`config.mk`:
```
export PLATFORM = ihp-sg13g2
export DESIGN_NAME = axis_spi_burst_ctrl_flat
export DESIGN_NICKNAME = d
export VERILOG_FILES = /design/src/rtl/axis_spi_pkg.sv /design/src/rtl/axis_if.sv /design/src/rtl/axis_spi_burst_ctrl.sv /design/src/flat_wrapper.sv
export SDC_FILE = /design/constraint.sdc
export NUM_CORES = 1
export LEC_CHECK = 0
export BUFFER_PORTS_ARGS = -buffer_cell sg13g2_buf_2
export CORE_ASPECT_RATIO = 1.5
export CORE_MARGIN = 20
export CORE_UTILIZATION = 55
export DETAILED_ROUTE_END_ITERATION = 10
export PLACE_DENSITY = 0.87
export SLEW_MARGIN = 40
export SYNTH_ARGS = -nofsm -noshare
export SYNTH_HDL_FRONTEND = slang
export SYNTH_SLANG_ARGS = --single-unit
```
`constraint.sdc`:
```
create_clock -name clk_i -period 1.85 [get_ports clk_i]
set_input_delay 0.37 -clock clk_i [delete_from_list [all_inputs] [get_ports clk_i]]
set_output_delay 0.37 -clock clk_i [all_outputs]
set_load 0.05 [all_outputs]
```
`src/rtl/axis_spi_pkg.sv`:
```
// Shared types for the SPI register-burst sequencer: FSM states, latched command, header packing.
package axis_spi_pkg;

  localparam int unsigned MAX_DW = 32;
  localparam int unsigned MAX_LW = 16;
  localparam int unsigned MAX_AW = 8;

  typedef enum logic [1:0] {
    IDLE  = 2'd0,
    HDR   = 2'd1,
    DATA  = 2'd2,
    DRAIN = 2'd3
  } burst_state_t;

  // Fields sized for the largest supported build; narrower builds zero-extend into them.
  typedef struct packed {
    logic              rw;
    logic [MAX_DW-2:0] reg_addr;
    logic [MAX_LW-1:0] len;
    logic [MAX_AW-1:0] slave;
  } burst_cmd_t;

  function automatic logic [MAX_DW-1:0] pack_hdr(input logic rw,
                                                 input logic [MAX_DW-2:0] reg_addr,
                                                 input int unsigned dw);
    logic [MAX_DW-1:0] hdr;
    hdr = {1'b0, reg_addr};
    hdr[dw-1] = rw;
    return hdr;
  endfunction

endpackage

```
`src/rtl/axis_if.sv`:
```
// Minimal AXI-Stream bundle used between the sequencer, the user and the SPI master.
interface axis_if #(
  parameter int unsigned DATA_WIDTH = 8
);
  logic [DATA_WIDTH-1:0] tdata;
  logic                  tvalid;
  logic                  tready;
  logic                  tlast;

  modport master (output tdata, output tvalid, output tlast, input tready);
  modport slave  (input tdata, input tvalid, input tlast, output tready);
endinterface

```
`src/rtl/axis_spi_burst_ctrl.sv`:
```
// Register-burst sequencer in front of axis_spi_master: header + N data bytes out, read bytes back.
// Optional drain watchdog enabled by defining AXIS_SPI_BURST_WDOG_EN.
module axis_spi_burst_ctrl
  import axis_spi_pkg::*;
#(
  parameter int unsigned           DATA_WIDTH     = 8,
  parameter int unsigned           LEN_WIDTH      = 8,
  parameter int unsigned           SLAVE_NUM      = 1,
  parameter logic [DATA_WIDTH-1:0] DUMMY_BYTE     = 8'h00,
  parameter int unsigned           TIMEOUT_CYCLES = 4096,
  localparam int unsigned          AW             = (SLAVE_NUM > 1) ? $clog2(SLAVE_NUM) : 1
) (
  input  logic                  clk_i,
  input  logic                  arstn_i,
  input  logic                  cmd_valid_i,
  output logic                  cmd_ready_o,
  input  logic                  cmd_rw_i,
  input  logic [DATA_WIDTH-2:0] cmd_reg_i,
  input  logic [LEN_WIDTH-1:0]  cmd_len_i,
  input  logic [AW-1:0]         cmd_slave_i,
  output logic [AW-1:0]         addr_o,
  output logic                  busy_o,
  output logic                  err_o,
  axis_if.slave                 s_axis,
  axis_if.master                m_axis,
  axis_if.master                spi_tx,
  axis_if.slave                 spi_rx
);

  burst_state_t           state_r;
  burst_cmd_t             cmd_r;
  burst_cmd_t             cmd_s;
  logic [LEN_WIDTH-1:0]   tx_cnt_r;
  logic [LEN_WIDTH:0]     rx_cnt_r;
  logic [LEN_WIDTH-1:0]   len_s;
  logic [LEN_WIDTH-1:0]   len_m1_s;
  logic [LEN_WIDTH:0]     len_p1_s;
  logic [MAX_DW-1:0]      hdr_full_s;
  logic [DATA_WIDTH-1:0]  hdr_s;
  logic                   tx_hs_s;
  logic                   rx_hs_s;
  logic                   rx_pass_s;
  logic                   rx_cnt_en_s;
  logic                   rx_fin_s;
  logic                   rx_done_s;
  logic                   timeout_s;

  // Zero-extend the incoming command into the package-wide struct.
  always_comb begin
    cmd_s                         = '0;
    cmd_s.rw                      = cmd_rw_i;
    cmd_s.reg_addr[DATA_WIDTH-2:0] = cmd_reg_i;
    cmd_s.len[LEN_WIDTH-1:0]      = cmd_len_i;
    cmd_s.slave[AW-1:0]           = cmd_slave_i;
  end

  assign len_s      = cmd_r.len[LEN_WIDTH-1:0];
  assign len_m1_s   = len_s - {{(LEN_WIDTH-1){1'b0}}, 1'b1};
  assign len_p1_s   = {1'b0, len_s} + {{LEN_WIDTH{1'b0}}, 1'b1};
  assign hdr_full_s = pack_hdr(cmd_r.rw, cmd_r.reg_addr, DATA_WIDTH);
  assign hdr_s      = hdr_full_s[DATA_WIDTH-1:0];

  assign cmd_ready_o = (state_r == IDLE);
  assign busy_o      = (state_r != IDLE);
  assign addr_o      = cmd_r.slave[AW-1:0];

  assign tx_hs_s = spi_tx.tvalid && spi_tx.tready;
  assign rx_hs_s = spi_rx.tvalid && spi_rx.tready;

  // Once len+1 echoes are in, further rx bytes are dropped without advancing the count.
  assign rx_done_s   = (rx_cnt_r == len_p1_s);
  assign rx_cnt_en_s = rx_hs_s && (state_r != IDLE) && !rx_done_s;
  assign rx_fin_s    = rx_cnt_en_s && (rx_cnt_r == {1'b0, len_s});
  assign rx_pass_s   = (state_r != IDLE) && cmd_r.rw && (rx_cnt_r != '0) &&
                       (rx_cnt_r <= {1'b0, len_s});

  // Transmit mux: header, then either user write data or dummy fill for reads.
  always_comb begin
    spi_tx.tvalid = 1'b0;
    spi_tx.tdata  = '0;
    spi_tx.tlast  = 1'b0;
    s_axis.tready = 1'b0;
    case (state_r)
      HDR: begin
        spi_tx.tvalid = 1'b1;
        spi_tx.tdata  = hdr_s;
        spi_tx.tlast  = (len_s == '0);
      end
      DATA: begin
        spi_tx.tlast = (tx_cnt_r == len_m1_s);
        if (cmd_r.rw) begin
          spi_tx.tvalid = 1'b1;
          spi_tx.tdata  = DUMMY_BYTE;
        end else begin
          spi_tx.tvalid = s_axis.tvalid;
          spi_tx.tdata  = s_axis.tdata;
          s_axis.tready = spi_tx.tready;
        end
      end
      default: begin
        spi_tx.tvalid = 1'b0;
      end
    endcase
  end

  // Receive path: read data bytes pass through, everything else is swallowed.
  always_comb begin
    m_axis.tvalid = 1'b0;
    m_axis.tdata  = spi_rx.tdata;
    m_axis.tlast  = 1'b0;
    spi_rx.tready = 1'b1;
    if (rx_pass_s) begin
      m_axis.tvalid = spi_rx.tvalid;
      m_axis.tlast  = (rx_cnt_r == {1'b0, len_s});
      spi_rx.tready = m_axis.tready;
    end else begin
      spi_rx.tready = 1'b1;
    end
  end

  // Burst FSM with command latch and tx/rx byte counters.
  always_ff @(posedge clk_i or negedge arstn_i) begin
    if (!arstn_i) begin
      state_r  <= IDLE;
      cmd_r    <= '0;
      tx_cnt_r <= '0;
      rx_cnt_r <= '0;
    end else begin
      if (rx_cnt_en_s) begin
        rx_cnt_r <= rx_cnt_r + {{LEN_WIDTH{1'b0}}, 1'b1};
      end
      case (state_r)
        IDLE: begin
          if (cmd_valid_i) begin
            cmd_r    <= cmd_s;
            tx_cnt_r <= '0;
            rx_cnt_r <= '0;
            state_r  <= HDR;
          end
        end
        HDR: begin
          if (tx_hs_s) begin
            state_r <= (len_s == '0) ? DRAIN : DATA;
          end
        end
        DATA: begin
          if (tx_hs_s) begin
            tx_cnt_r <= tx_cnt_r + {{(LEN_WIDTH-1){1'b0}}, 1'b1};
            if (tx_cnt_r == len_m1_s) begin
              state_r <= DRAIN;
            end
          end
        end
        DRAIN: begin
          if (rx_done_s || rx_fin_s) begin
            state_r <= IDLE;
          end
        end
        default: begin
          state_r <= IDLE;
        end
      endcase
      if (timeout_s) begin
        state_r <= IDLE;
      end
    end
  end

`ifdef AXIS_SPI_BURST_WDOG_EN
  logic [31:0] wdog_cnt_r;
  logic        err_r;

  assign timeout_s = ((state_r == DATA) || (state_r == DRAIN)) &&
                     (wdog_cnt_r == 32'(TIMEOUT_CYCLES - 1));
  assign err_o     = err_r;

  // Idle-link watchdog: any tx or rx handshake restarts the count.
  always_ff @(posedge clk_i or negedge arstn_i) begin
    if (!arstn_i) begin
      wdog_cnt_r <= 32'd0;
      err_r      <= 1'b0;
    end else begin
      err_r <= timeout_s;
      if (((state_r == DATA) || (state_r == DRAIN)) && !tx_hs_s && !rx_hs_s && !timeout_s) begin
        wdog_cnt_r <= wdog_cnt_r + 32'd1;
      end else begin
        wdog_cnt_r <= 32'd0;
      end
    end
  end
`else
  assign timeout_s = 1'b0;
  assign err_o     = 1'b0;
`endif

endmodule

```
`src/flat_wrapper.sv`:
```
// flat-port wrapper written by rule: the top's interface ports become plain ports
module axis_spi_burst_ctrl_flat import axis_spi_pkg::*;
#(
  parameter int unsigned           DATA_WIDTH     = 8,
  parameter int unsigned           LEN_WIDTH      = 8,
  parameter int unsigned           SLAVE_NUM      = 1,
  parameter logic [DATA_WIDTH-1:0] DUMMY_BYTE     = 8'h00,
  parameter int unsigned           TIMEOUT_CYCLES = 4096,
  localparam int unsigned          AW             = (SLAVE_NUM > 1) ? $clog2(SLAVE_NUM) : 1
)
  (clk_i, arstn_i, cmd_valid_i, cmd_ready_o, cmd_rw_i, cmd_reg_i, cmd_len_i, cmd_slave_i, addr_o, busy_o, err_o, s_axis_tdata, s_axis_tvalid, s_axis_tlast, s_axis_tready, m_axis_tdata, m_axis_tvalid, m_axis_tlast, m_axis_tready, spi_tx_tdata, spi_tx_tvalid, spi_tx_tlast, spi_tx_tready, spi_rx_tdata, spi_rx_tvalid, spi_rx_tlast, spi_rx_tready);
  axis_if #(.DATA_WIDTH(DATA_WIDTH)) s_axis_i ();
  axis_if #(.DATA_WIDTH(DATA_WIDTH)) m_axis_i ();
  axis_if #(.DATA_WIDTH(DATA_WIDTH)) spi_tx_i ();
  axis_if #(.DATA_WIDTH(DATA_WIDTH)) spi_rx_i ();
  input  logic clk_i;
  input  logic arstn_i;
  input  logic cmd_valid_i;
  output logic cmd_ready_o;
  input  logic cmd_rw_i;
  input  logic [DATA_WIDTH-2:0] cmd_reg_i;
  input  logic [LEN_WIDTH-1:0] cmd_len_i;
  input  logic [AW-1:0] cmd_slave_i;
  output logic [AW-1:0] addr_o;
  output logic busy_o;
  output logic err_o;
  input wire logic [$bits(s_axis_i.tdata)-1:0] s_axis_tdata;
  input wire logic [$bits(s_axis_i.tvalid)-1:0] s_axis_tvalid;
  input wire logic [$bits(s_axis_i.tlast)-1:0] s_axis_tlast;
  output wire logic [$bits(s_axis_i.tready)-1:0] s_axis_tready;
  output wire logic [$bits(m_axis_i.tdata)-1:0] m_axis_tdata;
  output wire logic [$bits(m_axis_i.tvalid)-1:0] m_axis_tvalid;
  output wire logic [$bits(m_axis_i.tlast)-1:0] m_axis_tlast;
  input wire logic [$bits(m_axis_i.tready)-1:0] m_axis_tready;
  output wire logic [$bits(spi_tx_i.tdata)-1:0] spi_tx_tdata;
  output wire logic [$bits(spi_tx_i.tvalid)-1:0] spi_tx_tvalid;
  output wire logic [$bits(spi_tx_i.tlast)-1:0] spi_tx_tlast;
  input wire logic [$bits(spi_tx_i.tready)-1:0] spi_tx_tready;
  input wire logic [$bits(spi_rx_i.tdata)-1:0] spi_rx_tdata;
  input wire logic [$bits(spi_rx_i.tvalid)-1:0] spi_rx_tvalid;
  input wire logic [$bits(spi_rx_i.tlast)-1:0] spi_rx_tlast;
  output wire logic [$bits(spi_rx_i.tready)-1:0] spi_rx_tready;
  assign s_axis_i.tdata = s_axis_tdata;
  assign s_axis_i.tvalid = s_axis_tvalid;
  assign s_axis_i.tlast = s_axis_tlast;
  assign s_axis_tready = s_axis_i.tready;
  assign m_axis_tdata = m_axis_i.tdata;
  assign m_axis_tvalid = m_axis_i.tvalid;
  assign m_axis_tlast = m_axis_i.tlast;
  assign m_axis_i.tready = m_axis_tready;
  assign spi_tx_tdata = spi_tx_i.tdata;
  assign spi_tx_tvalid = spi_tx_i.tvalid;
  assign spi_tx_tlast = spi_tx_i.tlast;
  assign spi_tx_i.tready = spi_tx_tready;
  assign spi_rx_i.tdata = spi_rx_tdata;
  assign spi_rx_i.tvalid = spi_rx_tvalid;
  assign spi_rx_i.tlast = spi_rx_tlast;
  assign spi_rx_tready = spi_rx_i.tready;
  axis_spi_burst_ctrl #(.DATA_WIDTH(DATA_WIDTH), .LEN_WIDTH(LEN_WIDTH), .SLAVE_NUM(SLAVE_NUM), .DUMMY_BYTE(DUMMY_BYTE), .TIMEOUT_CYCLES(TIMEOUT_CYCLES)) u_core (.clk_i(clk_i), .arstn_i(arstn_i), .cmd_valid_i(cmd_valid_i), .cmd_ready_o(cmd_ready_o), .cmd_rw_i(cmd_rw_i), .cmd_reg_i(cmd_reg_i), .cmd_len_i(cmd_len_i), .cmd_slave_i(cmd_slave_i), .addr_o(addr_o), .busy_o(busy_o), .err_o(err_o), .s_axis(s_axis_i), .m_axis(m_axis_i), .spi_tx(spi_tx_i), .spi_rx(spi_rx_i));
endmodule
```
After elaboration in Yosys (flattened, before gate mapping) --
Cells that the tools add are included.
Cells by class: add/subtract/negate cells 4, multipliers 0, divide/modulo/power cells 0, $lt $le $gt $ge 1, equality and inequality tests 11, shifts and indexed selects 0, muxes and demuxes 23, bitwise operators 0, reduce and logical (&&, ||, !) cells 18
Operators with widths (count):
- case mux 8 bit (2 select lines) | 2
- 2-to-1 mux 9 bit | 3
- 2-to-1 mux 8 bit | 3
- 2-to-1 mux 2 bit | 5
- adder 8 x 1 -> 9 bit (second input constant) | 1
- adder 9 x 1 -> 9 bit (second input constant) | 1
- == test 9 x 8 -> 1 bit | 1
- == test 9 bit | 1
- <= comparator 9 x 8 -> 1 bit | 1
- nonzero test 9 bit | 1
- adder 8 x 1 -> 8 bit (second input constant) | 1
- == test 8 bit | 1
- logical AND 1 bit | 8
- logical NOT 8 bit | 1
- inequality test 2 x 1 -> 1 bit (second input constant) | 4
- case mux 2 bit (4 select lines) | 1
- subtractor 8 x 1 -> 8 bit (second input constant) | 1
- 2-to-1 mux 1 bit | 7
- AND reduction 5 bit | 1
- == test 2 bit (second input constant) | 2
- case mux 1 bit (2 select lines) | 2
- nonzero test 2 bit | 2
- AND reduction 3 bit | 1
- == test 2 x 1 -> 1 bit (second input constant) | 1
- other kinds (5) | 5
Storage, ports and cells: bits in registers 36, latch bits 0, RAM bits 0, bits in read-only memories 0, input port bits 42, output and inout port bits 26, memories 0

Logic depth before layout (Yosys ltp) --
depth after elaboration 12, depth in mapped cells 10, gate-level depth less buffers 8

Worst setup path before layout --
No wires, ideal clock.
path kind register to register, from reg u_core.state_r[1], to reg u_core.rx_cnt_r[8], library setup time 118 ps, data arrival time 1732 ps, setup slack 0 ps, cell stages (with the launch flop) 9, path buffers 1, cells stage by stage dfrbpq_1 > nor2_1 > inv_1 > nand3_1 > nor2_1 > a221oi_1 > buf_4 > nand4_1 > mux2_1
Between the ends: elaborated cells on any way between the ends 12
RTL lines:
- start, declared | line axis_spi_burst_ctrl.sv:30 | burst_state_t state_r;
- start signal, assigned | line axis_spi_burst_ctrl.sv:143 | state_r <= (len_s == '0) ? DRAIN : DATA;
- logical NOT 2 bit
- net cmd_ready_o | line flat_wrapper.sv:19 | output logic cmd_ready_o;
- 2-to-1 mux 9 bit | line axis_spi_burst_ctrl.sv:132 | case (state_r)
- end signal, assigned | line axis_spi_burst_ctrl.sv:130 | rx_cnt_r <= rx_cnt_r + {{LEN_WIDTH{1'b0}}, 1'b1};
- end, declared | line axis_spi_burst_ctrl.sv:34 | logic [LEN_WIDTH:0] rx_cnt_r;
The timed path passes the listed nets, and every way through them passes these cells. A chain may end at the register's enable or synchronous reset.

Final worst setup path --
from reg u_core.cmd_r[8] in the netlist's numbering, to out spi_tx_tlast
Between the ends: cells in the longest elaborated chain, start to end 3, elaborated cells on any way between the ends 4
RTL lines:
- start, declared | line axis_spi_burst_ctrl.sv:31 | burst_cmd_t cmd_r;
- start signal, assigned | line axis_spi_burst_ctrl.sv:135 | cmd_r <= cmd_s;
- subtractor 8 x 1 -> 8 bit | line axis_spi_burst_ctrl.sv:58 | assign len_m1_s = len_s - {{(LEN_WIDTH-1){1'b0}}, 1'b1};
- == test 8 bit | line axis_spi_burst_ctrl.sv:90 | spi_tx.tlast = (tx_cnt_r == len_m1_s);
- case mux 1 bit (2 select lines) (*) | line axis_spi_burst_ctrl.sv:83 | case (state_r)
- end, declared | line flat_wrapper.sv:37 | output wire logic [$bits(spi_tx_i.tlast)-1:0] spi_tx_tlast;
Every way passes the cells marked *; elsewhere a longest branch is shown, timed or not.

==> qor.json <==
{
  "run_status": {"value": "finished with violations"},
  "failed_checks": {"value": "negative setup slack"},
  "max_frequency": {"value": 496, "unit": "MHz"},
  "synth-compound-area-share": {"value": 0.155},
  "global_route.overflow_total": {"value": 0},
  "multiplexer_share_of_the_synthesized_area": {"value": 0.0717},
  "antenna_left": {"value": 0},
  "routedWlPerCell": {"value": 26.1, "unit": "um"},
  "die_area": {"value": 17400, "unit": "um^2"},
  "worstSetupStartpointType": {"value": "register"},
  "num_vias": {"value": 2649},
  "ff2ff_path_depth": {"value": 13},
  "synthMostInstantiatedCell": {"value": "dfrbpq_1"},
  "floorplan.initialDensity": {"value": 0.585},
  "power_leakage": {"value": 183, "unit": "nW"},
  "sum_of_buffers_and_inverters_on_the_critical_path": {"value": 1},
  "worst_setup_path_end_kind": {"value": "primary output"},
  "hp-class": {"value": "in -> reg"},
  "h-tree-depth": {"value": 3},
  "min_period": {"value": 2020, "unit": "ps"},
  "dp_hpwl": {"value": 8.05, "unit": "mm"},
  "yosysWarnings": {"value": 1},
  "synthToLayoutAreaGrowth": {"value": 20.4, "unit": "%"},
  "post_synth_instance_area": {"value": 4580, "unit": "um^2"},
  "cts_root_buffer": {"value": "buf_4"},
  "endpoint": {"value": "spi_tx_tlast"},
  "average_size_of_a_mapped_cell": {"value": 14.7, "unit": "um^2"},
  "post_synth_main_area_contributors": {"value": "dfrbpq_1 (39%), mux2_1 (6.7%), o21ai_1 (5.7%)"},
  "number_of_slew_limit_violations_in_the_final_report": {"value": 0},
  "req_time_crit_path": {"value": 1480, "unit": "ps"},
  "clock_tree_from_tritoncts": {"value": "built"},
  "finish.instance_area": {"value": 5520, "unit": "um^2"},
  "synth_comb_area_leader": {"value": "simple AND/OR/NAND/NOR gates"},
  "synthTopCellsByCount": {"value": "dfrbpq_1 (36), o21ai_1 (29), nor2_1 (27)"},
  "drive_above_1_share": {"value": 0.219},
  "drt_pre_antenna_iters": {"value": 5},
  "via_per_inst": {"value": 6.45},
  "metal3_wirelength": {"value": 3.86, "unit": "mm"},
  "routedLengthmetal2": {"value": 5.74, "unit": "mm"},
  "seq_area_frac_synth": {"value": 0.385},
  "fanout_violations": {"value": 0},
  "cpLargestDelayFamily": {"value": "simple AND/OR/NAND/NOR gates"},
  "ys_seq_elements": {"value": 36},
  "cts-buffers-inserted": {"value": 9},
  "criticalPathCategory": {"value": "reg -> out"},
  "post_route_skew": {"value": 8.41, "unit": "ps"},
  "wire_length_of_the_first_global_routing_pass": {"value": 16.1, "unit": "mm"},
  "clkTransAtPathRegs": {"value": 50, "unit": "ps"},
  "pin_count_of_the_biggest_net_entering_global_routing": {"value": 9},
  "final_min_period_over_clock_period": {"value": 1.09},
  "finish.utilization": {"value": 0.705},
  "floorplan.die.height": {"value": 152, "unit": "um"},
  "setup_ws": {"value": -165, "unit": "ps"},
  "yosysTopAreaCell": {"value": "dfrbpq_1"},
  "regToRegSetupSlack": {"value": 10, "unit": "ps"},
  "crit_start": {"value": "u_core.cmd_r[8]"},
  "hold-path-cell-count": {"value": 3},
  "worst_r2r_startpoint": {"value": "u_core.cmd_r[10]"},
  "design.core.area": {"value": 7820, "unit": "um^2"},
  "ir_drop": {"value": 4.05, "unit": "mV"},
  "critical-path-slowest-cell": {"value": "dfrbpq_2"},
  "count_of_inserted_tapcells": {"value": 0},
  "wl_metal4": {"value": 1.13, "unit": "mm"},
  "drt-total-wl": {"value": 10.7, "unit": "mm"},
  "worst_hold_slack": {"value": 303, "unit": "ps"},
  "yosys.area_share.simple": {"value": 0.223},
  "rows": {"value": 28},
  "setup_violations": {"value": 2},
  "synth_top_area_frac": {"value": 0.385},
  "remaining_drc_errors": {"value": 0},
  "gr-usage-all-layers": {"value": 0.0848},
  "actual_transition_at_the_worst_max_transition_pin": {"value": 247, "unit": "ps"},
  "clock-sinks": {"value": 36},
  "hold_start": {"value": "cmd_len_i[4]"},
  "path_depth": {"value": 8},
  "fin_setup_tns": {"value": -217, "unit": "ps"},
  "power-per-cell-area": {"value": 424, "unit": "nW/um^2"},
  "clk-insertion-delay-late": {"value": 230, "unit": "ps"},
  "worst_path_largest_cell_delay": {"value": 190, "unit": "ps"},
  "drv_cap": {"value": 0},
  "grt_setup_unrepaired": {"value": "true"},
  "placedInstanceArea": {"value": 4980, "unit": "um^2"},
  "critical_path_data_arrival_time": {"value": 1650, "unit": "ps"},
  "placer_congestion_estimate": {"value": 0.565},
  "critPathMaxFanout": {"value": 3},
  "grt_antenna_before_repair": {"value": 0},
  "final_hold_violating_endpoints": {"value": 0},
  "synth_xor_xnor_area_share": {"value": 0.0666},
  "grt_pass1_vias": {"value": 2413},
  "insertedDiodeCount": {"value": 0},
  "critical_path.reg2reg.endpoint": {"value": "u_core.rx_cnt_r[5]"},
  "max-clock-path-buffers": {"value": 2},
  "die-width": {"value": 115, "unit": "um"},
  "nets": {"value": 451},
  "postSynthCellCount": {"value": 312},
  "synth_cell_types": {"value": 32},
  "ios": {"value": 68},
  "synth_flop_cell": {"value": "dfrbpq_1"},
  "post_synth_net_total": {"value": 354},
  "placement.io_buffers": {"value": 48},
  "slew_headroom": {"value": 0.901},
  "crit_path_cell_trace": {"value": "nor4_2, nand3_1, xnor2_1, mux2_1, o21ai_1, nand3_1, o21ai_1, buf_4"},
  "detail_route.iter0.violations": {"value": 246}
}
==> per-stage QoR <==
step / setup slack [ps] / total power, mW / std cells
4_1_cts: -152 / 2.29 / 400
5_1_grt: -287 / 2.45 / 411
3_5_place_dp: 32.8 / 1.90 / 371
3_3_place_gp: 108 / 1.86 / 371
6_report: -165 / 2.34 / 411
2_1_floorplan: 19.4 / 1.76 / 312
==> worst reg2reg max path, stage delays in order, from the launching register on <==
cell and delay (ps):
dfrbpq_2 200, buf_1 150, xnor2_1 150, nand3_1 130
nor4_2 200, buf_1 120, buf_1 100, a21o_1 80
a21o_1 70, a221oi_1 90, buf_2 120, buf_1 100
a21o_1 130, a21oi_1 70
==> how the worst min path moves through the flow <==
stage	endpoint	slack, ps
detailed placement	u_core.cmd_r[28]	310
global route	u_core.cmd_r[12]	280
global placement	u_core.cmd_r[26]	310
floorplan	u_core.tx_cnt_r[1]	300
CTS	u_core.cmd_r[12]	290
finish	u_core.cmd_r[12]	300
==> kinds of logic (layout without fill, tap and decap cells) <==
family / count (synthesis) / after routing
other cells: 1 / 1
mux: 18 / 18
buf+inv: 51 / 150
compound gates: 71 / 71
simple gates: 114 / 114
xor+xnor: 21 / 21
flops: 36 / 36
==> routing by layer <==
metal / part of all wire / global-route usage / up-vias
Metal1: - / - / 1287
Metal2: 0.53 / 0.237 / 1202
Metal3: 0.36 / 0.105 / 155
Metal4: 0.11 / 0.0116 / 5
Metal5: 0.0016 / 0 / -
==> cells in the final DEF, fill, tap and decap left out, drive strengths merged <==
| master | n |
|---|---|
| a21oi | 21 |
| nor3 | 9 |
| a21o | 5 |
| xnor2 | 12 |
| nand2 | 16 |
| nand4 | 5 |
| nor4 | 6 |
| nand3b | 3 |
| a221oi | 4 |
| o21ai | 29 |
| and2 | 5 |
| nand3 | 13 |
| nand2b | 11 |
| nor2b | 10 |
| nor2 | 27 |
| buf | 121 |
| xor2 | 9 |
| dfrbpq | 36 |
| or2 | 3 |
| mux2 | 18 |
| or3 | 3 |
| and3 | 3 |
| inv | 29 |
| a22oi | 12 |
| tielo | 1 |
==> registers in the layout (all words and copies together) (netlist names) <==
| name | count |
|---|---|
| u_core.state_r | 2 |
| u_core.rx_cnt_r | 9 |
| u_core.cmd_r | 16 |
| u_core.tx_cnt_r | 8 |
| u_core.addr_o | 1 |
==> what timing repair did <==
item / in CTS / in global routing
setup buffers: 16 / 12
resized for setup: 14 / 22
setup endpoints to repair: 4 / 13
hold buffers: 0 / 0
pin swaps: 10 / 12
==> cell type report <==
| type | count | area (um^2) |
|---|---|---|
| Clock buffer | 9 | 131 |
| Multi-Input combinational cell | 224 | 2420 |
| Timing Repair Buffer | 112 | 1020 |
| Inverter | 25 | 142 |
| Tie cell | 1 | 7.26 |
| Fill cell | 345 | 2310 |
| Clock inverter | 4 | 21.8 |
| Sequential cell | 36 | 1770 |
==> where the power goes <==
group          switching (mW)  internal [mW]
registers               0.106           1.20
logic                   0.366          0.297
clock network           0.187          0.185
Note: power is estimated with default switching activity, not from simulation.
